[config.mk]
export PLATFORM = asap7
export DESIGN_NAME = pipe_seq_ctrl
export DESIGN_NICKNAME = d
export VERILOG_FILES = /design/src/rtl/pipe_seq_ctrl_pkg.sv /design/src/rtl/pipe_seq_ctrl_sync_fifo.sv /design/src/rtl/pipe_seq_ctrl.sv
export SDC_FILE = /design/constraint.sdc
export NUM_CORES = 1
export LEC_CHECK = 0
export ABC_AREA = 0
export BUFFER_PORTS_ARGS = -buffer_cell BUFx3_ASAP7_75t_R
export CAP_MARGIN = 20
export CORE_ASPECT_RATIO = 0.6
export CORE_MARGIN = 1.5
export CORE_UTILIZATION = 60
export CORNER = BC
export CTS_CLUSTER_SIZE = 25
export DETAILED_ROUTE_END_ITERATION = 6
export GPL_ROUTABILITY_DRIVEN = 0
export PLACE_DENSITY = 0.83
export SYNTH_ARGS = -nofsm -noshare
export SYNTH_HDL_FRONTEND = slang
export SYNTH_SLANG_ARGS = --single-unit
[constraint.sdc]
# times in ps, capacitances in fF
create_clock -name clk -period 300 [get_ports clk]
set_input_delay 15 -clock clk [delete_from_list [all_inputs] [get_ports clk]]
set_output_delay 15 -clock clk [all_outputs]
set_load 1 [all_outputs]
[src/rtl/pipe_seq_ctrl_pkg.sv]
// Shared encodings for the pipeline sequencer: FSM states, op kinds and error bit positions.
package pipe_seq_ctrl_pkg;

  typedef enum logic [2:0] {
    StBegin    = 3'b000,
    StNormal   = 3'b001,
    StStallFpu = 3'b010,
    StStallIn  = 3'b011,
    StStallOut = 3'b100
  } state_e;

  typedef enum logic [1:0] {
    KindPlain = 2'b00,
    KindFpu   = 2'b01,
    KindIoIn  = 2'b10,
    KindIoOut = 2'b11
  } kind_e;

  localparam int unsigned ErrLost  = 7;
  localparam int unsigned ErrCarry = 6;
  localparam int unsigned ErrIo    = 5;

endpackage

[src/rtl/pipe_seq_ctrl_sync_fifo.sv]
// Synchronous FIFO with binary pointers; full/empty come from an occupancy count.
module sync_fifo #(
  parameter int unsigned WIDTH = 8,
  parameter int unsigned DEPTH = 4
) (
  input  logic             clk,
  input  logic             rstn,
  input  logic             push,
  input  logic [WIDTH-1:0] wdata,
  input  logic             pop,
  output logic [WIDTH-1:0] rdata,
  output logic             full,
  output logic             empty
);

  localparam int unsigned PtrW = $clog2(DEPTH);

  logic [PtrW-1:0]  wr_ptr_q, rd_ptr_q;
  logic [PtrW:0]    count_q;
  logic [WIDTH-1:0] mem_q [DEPTH];
  logic             do_push, do_pop;

  assign full    = (count_q == (PtrW+1)'(DEPTH));
  assign empty   = (count_q == '0);
  assign do_push = push & ~full;
  assign do_pop  = pop & ~empty;
  assign rdata   = mem_q[rd_ptr_q];

  always_ff @(posedge clk or negedge rstn) begin
    if (!rstn) begin
      wr_ptr_q <= '0;
      rd_ptr_q <= '0;
      count_q  <= '0;
    end else begin
      if (do_push) wr_ptr_q <= wr_ptr_q + PtrW'(1);
      if (do_pop)  rd_ptr_q <= rd_ptr_q + PtrW'(1);
      case ({do_push, do_pop})
        2'b10:   count_q <= count_q + (PtrW+1)'(1);
        2'b01:   count_q <= count_q - (PtrW+1)'(1);
        default: count_q <= count_q;
      endcase
    end
  end

  // Storage needs no reset; occupancy is what defines valid data.
  always_ff @(posedge clk) begin
    if (do_push) mem_q[wr_ptr_q] <= wdata;
  end

endmodule

[src/rtl/pipe_seq_ctrl.sv]
// Pipeline stall sequencer beside EX1: holds the pipe for multi-cycle FPU ops and buffered IO.
module pipe_seq_ctrl
  import pipe_seq_ctrl_pkg::*;
#(
  parameter int unsigned IO_W      = 8,
  parameter int unsigned IN_DEPTH  = 4,
  parameter int unsigned OUT_DEPTH = 4,
  parameter int unsigned LAT_W     = 4
) (
  input  logic             clk,
  input  logic             rstn,
  input  logic             req_vld,
  input  logic [1:0]       req_kind,
  input  logic [LAT_W-1:0] req_lat,
  input  logic [IO_W-1:0]  req_wdata,
  output logic             stall,
  output logic             done,
  output logic [IO_W-1:0]  rdata,
  input  logic [IO_W-1:0]  io_in_data,
  input  logic             io_in_vld,
  output logic             io_in_rdy,
  output logic [IO_W-1:0]  io_out_data,
  output logic             io_out_vld,
  input  logic             io_out_rdy,
  input  logic [4:0]       io_err,
  output logic [7:0]       err,
  output logic [2:0]       state
);

  state_e           state_q, state_d;
  logic [LAT_W-1:0] cnt_q, cnt_d;
  logic [IO_W-1:0]  wdata_q, tx_wdata;
  logic [7:0]       err_q, err_d;
  logic             lost;
  logic             rx_full, rx_empty, rx_pop;
  logic             tx_full, tx_empty, tx_push;

  sync_fifo #(.WIDTH(IO_W), .DEPTH(IN_DEPTH)) u_rx_fifo (
    .clk   (clk),
    .rstn  (rstn),
    .push  (io_in_vld),
    .wdata (io_in_data),
    .pop   (rx_pop),
    .rdata (rdata),
    .full  (rx_full),
    .empty (rx_empty)
  );

  sync_fifo #(.WIDTH(IO_W), .DEPTH(OUT_DEPTH)) u_tx_fifo (
    .clk   (clk),
    .rstn  (rstn),
    .push  (tx_push),
    .wdata (tx_wdata),
    .pop   (io_out_rdy),
    .rdata (io_out_data),
    .full  (tx_full),
    .empty (tx_empty)
  );

  assign io_in_rdy  = ~rx_full;
  assign io_out_vld = ~tx_empty;
  assign err        = err_q;
  assign state      = state_q;

  always_comb begin
    state_d  = state_q;
    cnt_d    = cnt_q;
    stall    = 1'b0;
    done     = 1'b0;
    rx_pop   = 1'b0;
    tx_push  = 1'b0;
    tx_wdata = wdata_q;
    lost     = 1'b0;
    case (state_q)
      StBegin: begin
        stall   = 1'b1;
        state_d = StNormal;
      end
      StNormal: begin
        if (req_vld) begin
          unique case (kind_e'(req_kind))
            KindPlain: ;
            KindFpu: begin
              if (req_lat == '0) begin
                done = 1'b1;
              end else begin
                stall   = 1'b1;
                cnt_d   = req_lat - LAT_W'(1);
                state_d = StStallFpu;
              end
            end
            KindIoIn: begin
              if (!rx_empty) begin
                done   = 1'b1;
                rx_pop = 1'b1;
              end else begin
                stall   = 1'b1;
                state_d = StStallIn;
              end
            end
            KindIoOut: begin
              tx_wdata = req_wdata;
              if (!tx_full) begin
                done    = 1'b1;
                tx_push = 1'b1;
              end else begin
                stall   = 1'b1;
                state_d = StStallOut;
              end
            end
          endcase
        end
      end
      StStallFpu: begin
        if (cnt_q != '0) begin
          stall = 1'b1;
          cnt_d = cnt_q - LAT_W'(1);
        end else begin
          done    = 1'b1;
          state_d = StNormal;
        end
      end
      StStallIn: begin
        if (!rx_empty) begin
          done    = 1'b1;
          rx_pop  = 1'b1;
          state_d = StNormal;
        end else begin
          stall = 1'b1;
        end
      end
      StStallOut: begin
        if (!tx_full) begin
          done    = 1'b1;
          tx_push = 1'b1;
          state_d = StNormal;
        end else begin
          stall = 1'b1;
        end
      end
      default: begin
        // Corrupted state: flag it and recover without completing anything.
        lost    = 1'b1;
        stall   = 1'b1;
        state_d = StNormal;
      end
    endcase
  end

  always_comb begin
    err_d           = err_q;
    err_d[4:0]      = err_q[4:0] | io_err;
    err_d[ErrIo]    = err_q[ErrIo] | (|io_err);
    err_d[ErrCarry] = 1'b0;
    err_d[ErrLost]  = err_q[ErrLost] | lost;
  end

  always_ff @(posedge clk or negedge rstn) begin
    if (!rstn) begin
      state_q <= StBegin;
      cnt_q   <= '0;
      wdata_q <= '0;
      err_q   <= '0;
    end else begin
      state_q <= state_d;
      cnt_q   <= cnt_d;
      err_q   <= err_d;
      // Capture the IO-out byte at acceptance so a stalled push uses it.
      if (state_q == StNormal) wdata_q <= req_wdata;
    end
  end

endmodule

==> results_dict.tcl, run 1 <==
set metrics [dict create \
    status "finished with violations" \
    violations "negative hold slack" \
    fmax_mhz 3640 \
    worstMarginPinSlew_ps 138 \
    power_frac_comb_pct 46.5 \
    grt_usage_pct 8.79 \
    power.total_mw 2.78 \
    synth_area_um2 75.3 \
    ys_seq_area_share_pct 42.9 \
    crit_family "flip-flops" \
    hold_viol_final 5 \
    root_buffer "BUFx4" \
    h-tree-depth 3 \
    yosysTopAreaCell "DFFHQNx1" \
    grt_max_degree 37 \
    power.density_nw_per_um2 31600 \
    skew_ps 4.10 \
    synth_common_cells "84 x AO21x1, 70 x INVx1, 64 x DFFHQNx1" \
    ios 63 \
    setup_tns_ps 0 \
    intPower_mw 1.78 \
    drv.max_cap_violation_count 0 \
    fin_nets 741 \
    peakVddDrop_v 0.00819 \
    cts_buffers 9 \
    rsz0062_at_grt "no" \
    relSlewSlack_pct 57.0 \
    critPathRequiredTime_ps 285 \
    grt_pass1_vias 4990 \
    yosysMostFrequentCell "AO21x1" \
    fin_area_um2 88.0 \
    sw_frac_of_total_pct 36.0 \
    cts_tree "done" \
    holdWs_ps -3.84 \
    cp_max_fo 15 \
    placed_cell_area_um2 81.0 \
    synth_cell_types 37 \
    grt_pass1_wl_um 2370 \
    clk_pin_slew_worst_paths_ps 24 \
    die_h_um 11.7 \
    cp-end-kind "output pin" \
    initial_core_util_pct 62.4 \
    n_antenna_cell 0 \
    slew_violations 0 \
    drt_iter0_drc 158 \
    cpMaxStageDelayCell "DFFASRHQNx1" \
    r2r-end "cnt_q[0]$_DFFE_PN0P_" \
    synth_seq_cells 100 \
    worst-setup-path-type "register to output pin" \
    fin_crit_ps 275 \
    synthCells 576 \
    cts_setup_buffers 0 \
    area_growth_pct 16.8 \
    p_leak_nw 50.6 \
    routed-via-count 5631 \
    ctsResizeCount 0 \
    r2r_setup_slack_ps 48 \
    synth_top_area_share_pct 24.8 \
    setup_viol 0 \
    avgSynthCellArea_um2 0.131 \
    port-buffer-count 61 \
    ys_async_sr_fraction_pct 36.0 \
    viasPerCell 7.26 \
    clkSinkCount 100 \
    firstDrtPassIters 2 \
    r2r_cells 5 \
    nFillCells 586 \
    ant_nets 0 \
    grt_overflow 0 \
    place_hpwl_um 1060 \
    fin_crit_sh_pct 91.5 \
    arrival_ps 260 \
    drive_gt1_share_pct 33.3 \
    ys_top_cells_by_area "DFFHQNx1 25%, DFFASRHQNx1 18%, AO21x1 9.8%" \
    dieArea_um2 204 \
    power.share.clock_pct 12.6 \
    critPathMaxStageDelay_ps 63 \
    reg2reg_from "state[0]$_DFFE_PN0P_" \
    clock_path_buffers 2 \
    p_switching_mw 1.00 \
    wl_per_cell_um 1.88 \
    die_x_um 17.5 \
    rows 31 \
    coreArea_um2 121 \
    path_cells "INVx1 > AND4x1 > OA211x2 > AO221x1 > BUFx3" \
    ys.flop_type "DFFHQNx1" \
    drc 0 \
    start_kind "register" \
    postRouteWirelength_um 1460 \
    pwr-share-seq_pct 40.9 \
    ys_warn_count 1 \
    clkLatencyLatePin_ps 51 \
    hp-class "primary input to asynchronous set/reset pin" \
    path_buf_inv 2 \
]
## what timing repair did
action,in CTS,in global routing
setup endpoints to repair,0,0
hold buffers,60,3
hold endpoints to repair,92,3
## worst max path at each step
stage	startpoint	end	slack (ps)	depth (start not counted)
after global routing	state[0]$_DFFE_PN0P_	done	17	5
after detailed placement	state[0]$_DFFE_PN0P_	cnt_q[0]$_DFFE_PN0P_	55	5
after CTS	state[0]$_DFFE_PN0P_	done	28	5
final	state[0]$_DFFE_PN0P_	done	25	5
after floorplan	u_tx_fifo.count_q[0]$_DFFE_PN0P_	u_tx_fifo.mem_q[3][6]$_DFFE_PP_	103	7
after global placement	state[0]$_DFFE_PN0P_	cnt_q[0]$_DFFE_PN0P_	62	5
## layout make-up
| class | instances | area [um^2] | share of cell area (%) |
|---|---|---|---|
| clock buffers | 12 | 1.76 | 2.01 |
| clock inverters | 4 | 0.627 | 0.713 |
| inverters | 71 | 3.12 | 3.55 |
| multi-input cells | 362 | 36.4 | 41.4 |
| flip-flops and latches | 100 | 32.3 | 36.7 |
| well taps | 62 | 1.81 | 2.06 |
| tie cells | 37 | 1.62 | 1.84 |
| repair buffers | 128 | 10.3 | 11.8 |
## worst register-to-register path, stage delays in order (launching register included)
cell and delay (ps):
DFFASRHQNx1 63, INVx1 44, AND4x1 43, AO32x1 47, OR2x2 24, OA211x2 19
## cells in the final DEF, fill, tap and decap left out, drive strengths merged, types with 12 or more instances in the layout
master	synthesis	routed
AOI21	26	26
DFFASRHQN	36	36
AO21	84	84
AND4	12	12
AND3	21	21
AND2	25	25
NOR2	50	50
DFFHQN	64	64
OA211	24	24
NAND2	35	35
BUF	41	140
XNOR2	14	14
TIEHI	1	36
INV	71	74
OA21	14	14
## power by group through the flow
stage                     clock [mW]  sequential [mW]  combinational, mW
after floorplan                    0             1.07               1.11
after global placement             0             1.15               1.24
after detailed placement           0             1.15               1.26
after CTS                      0.350             1.13               1.29
after global routing           0.364             1.15               1.36
final                          0.350             1.14               1.29
## metal layers
metal | vias up | wire (um) | global-route usage (%)
M7 | - | 0 | 0
M6 | 0 | 0 | 0
M5 | 2 | 53 | 2.36
M4 | 53 | 176 | 2.91
M3 | 380 | 663 | 16.3
M2 | 3035 | 566 | 21.4
M1 | 2161 | - | -
## state kept, by name, indices dropped and copies added, names as in the netlist
signal,cells
u_rx_fifo.mem_q,32
u_rx_fifo.count_q,3
u_rx_fifo.rd_ptr_q,2
u_tx_fifo.count_q,3
state,3
u_tx_fifo.mem_q,32
u_rx_fifo.wr_ptr_q,2
u_tx_fifo.wr_ptr_q,2
u_tx_fifo.rd_ptr_q,2
wdata_q,8
cnt_q,4
err,7
## through the flow
stage | utilization (%) | setup WS, ps | cells
after CTS | 72.7 | 27.9 | 773
after detailed placement | 67.1 | 55.3 | 697
final | 72.9 | 25.4 | 776
after global placement | 67.1 | 61.9 | 697
after floorplan | - | 103 | 611
after global routing | 72.9 | 16.8 | 776
## cells by family after synthesis
logic type                Yosys count  synth area share, %
and+or+nand+nor                   175                 21.4
AOI/OAI and AO/OA                 172                 23.7
buffers and inverters             112                 8.69
DFF                               100                 42.9
xor gates and xnor gates           15                 3.19
other                               2                0.116
Power figures use the tool's default switching activity.
==> inputs of run 2 (changes only) <==
Settings changed: CORE_UTILIZATION 60 to 50, PLACE_DENSITY 0.83 to 0.71, SYNTH_HIERARCHICAL set to 1, SYNTH_MINIMUM_KEEP_SIZE set to 0.
==> run 2 against run 1 <==
The run still ends with negative hold slack unresolved. Critical path depth up 3. Critical path type unchanged. Sequential share of layout area decreased by 0.41 points. Total power is 3.7% lower. Register-to-register slack lost 17 ps. Combinational power down 5%. Clock power increased by 4%. Critical endpoint unchanged.
==> results_dict.tcl, run 2 <==
set metrics [dict create \
    status "finished with violations" \
    violations "negative hold slack" \
    start_kind "register" \
    synth_area_um2 77.2 \
    worstMarginPinSlew_ps 128 \
    wl_per_cell_um 1.81 \
    ys_warn_count 34 \
    relSlewSlack_pct 60.0 \
    top_layer_used "M5" \
    fin_crit_ps 274 \
    holdWs_ps -0.610 \
    wl_m4_um 154 \
    clock_path_buffers 2 \
    power.density_nw_per_um2 30100 \
    grt_pass1_vias 5027 \
    mostFrequentLayoutCell "NAND2x1" \
    crit_family "flip-flops" \
    fin_crit_sh_pct 91.2 \
    peakVddDrop_v 0.00878 \
    clkLatencyLatePin_ps 51 \
    setup_tns_ps 0 \
    rows 35 \
    hp-class "primary input to asynchronous set/reset pin" \
    rsz0062_at_grt "no" \
    clk_pin_slew_worst_paths_ps 24 \
    slew_violations 0 \
    ys_async_sr_fraction_pct 36.0 \
    postRouteWirelength_um 1440 \
    p_leak_nw 52.4 \
    die_h_um 12.6 \
    path_cells "INVx1 > AND2x2 > INVx1 > NAND2x1 > AOI21x1 > OA21x2 > AO221x1 > BUFx3" \
    root_buffer "BUFx4" \
    cp_max_fo 8 \
    largestRegisters "u_rx_fifo/mem_q: 32 flops, u_tx_fifo/mem_q: 32 flops, wdata_q: 8 flops" \
    cts_buffers 9 \
    grt_overflow 0 \
    synth_seq_cells 100 \
    viasPerCell 6.94 \
    yosysTopAreaCell "DFFHQNx1" \
    worst-setup-path-type "register to output pin" \
    power_frac_comb_pct 46.0 \
    cpMaxStageDelayCell "DFFASRHQNx1" \
    pwr-share-seq_pct 40.3 \
    clkSinkCount 100 \
    final_cell_mix "73 x NAND2x1, 66 x BUFx2, 66 x BUFx3" \
    synthCells 582 \
    die_x_um 19.0 \
    critPathMaxStageDelay_ps 66 \
    synth_top_area_share_pct 24.2 \
    cts_tree "done" \
    ys_seq_area_share_pct 41.9 \
    ios 63 \
    synth_common_cells "73 x NAND2x1, 65 x INVx1, 64 x DFFHQNx1" \
    dieArea_um2 240 \
    setup_ws_ps 26.4 \
    ant_nets 0 \
    drt_iter0_drc 113 \
    drc 0 \
    wl_m2_um 611 \
    grt_pass1_wl_um 2360 \
    grt_max_degree 37 \
    synth_cell_types 40 \
    hold_viol_final 1 \
    wl_m3_um 640 \
    n_antenna_cell 0 \
    cp-end-kind "output pin" \
    fin_nets 750 \
    post-route-util_pct 58.9 \
    path_buf_inv 3 \
    h-tree-depth 3 \
    drive_gt1_share_pct 39.8 \
    sw_frac_of_total_pct 34.3 \
    fmax_mhz 3650 \
    crit_path_frequent_cell "INVx1" \
    place_hpwl_um 1030 \
    firstDrtPassIters 4 \
    yosysMostFrequentCell "NAND2x1" \
    fin_cells 793 \
    pre_cts_slack_ps 33.3 \
    skew_ps 4.09 \
    intPower_mw 1.76 \
    placed_cells 711 \
    ys_top_cells_by_area "DFFHQNx1 24%, DFFASRHQNx1 18%, NAND2x1 8.3%" \
    drv.max_cap_violation_count 0 \
    ys.flop_type "DFFHQNx1" \
    cts_setup_buffers 0 \
    power.total_mw 2.67 \
    critPathRequiredTime_ps 285 \
    arrival_ps 259 \
    nFillCells 766 \
    port-buffer-count 61 \
    setup_viol 0 \
    initial_core_util_pct 51.1 \
    coreArea_um2 151 \
    power.share.clock_pct 13.6 \
    area_growth_pct 15.3 \
    avgSynthCellArea_um2 0.133 \
    grt_usage_pct 7.29 \
    p_switching_mw 0.916 \
    routed-via-count 5501 \
]
-- run 2: tightest hold or removal path, cell delays in order --
cell and delay, ps:
BUFx2 10, BUFx3 11, BUFx2 46
-- run 2: path summary, 6_finish.rpt --
kind	slack, ps	endpoint	startpoint	cells past startpoint
worst max-delay path	26	done	u_tx_fifo/count_q[2]$_DFFE_PN0P_	8
worst min-delay path	-0.6	err[0]$_DFF_PN0_	rstn	3
worst max register to register	31	u_tx_fifo/mem_q[0][7]$_DFFE_PP_	state[0]$_DFFE_PN0P_	9
worst min register to register	39	err[7]$_DFF_PN0_	err[7]$_DFF_PN0_	1
max in group asynchronous	267	wdata_q[2]$_DFFE_PN0P_	rstn	3
min in group clk	2	state[0]$_DFFE_PN0P_	req_vld	4
-- run 2: repair_timing --
item	4_1_cts	5_1_grt
gates resized for setup	0	0
endpoints found under the hold margin	112	0
hold buffers	66	0
-- run 2: area by class of cell --
class                   instances  area, um^2  area share (%)
well taps                      70        2.04            2.29
clock buffers                  12        1.91            2.15
clock inverters                 4       0.612           0.688
tie cells                      37        1.62            1.82
flip-flops and latches        100        32.3            36.3
inverters                      67        2.99            3.36
multi-input cells             371        36.9            41.5
repair buffers                132        10.6            11.9
-- run 2: kinds of logic after synthesis --
group	Yosys count	synth area share, %
buf+inv	107	10.1
xor+xnor	12	2.49
compound gates	180	24.1
simple gates	179	21.2
flops	100	41.9
other cells	4	0.227
-- run 2: power groups by stage --
stage	combinational [mW]	sequential [mW]	clock, mW
CTS	1.24	1.08	0.368
detailed placement	1.20	1.10	0
global route	1.29	1.10	0.380
global placement	1.19	1.10	0
finish	1.23	1.08	0.364
floorplan	1.09	1.04	0
-- run 2: through the flow --
| stage | hold slack [ps] | area, um^2 |
|---|---|---|
| after floorplan | -1.90 | 78.6 |
| after global placement | 27.8 | 81.6 |
| after detailed placement | 27.2 | 81.6 |
| after CTS | 0.130 | 89.0 |
| after global routing | 0.906 | 89.0 |
| final | -0.610 | 89.0 |
-- run 2: routing by layer --
layer	GRT usage, %	up-vias
M2	18.0	2982
M7	0	-
M3	13.4	318
M4	2.79	45
M6	0	0
M5	1.59	0
M1	-	2156
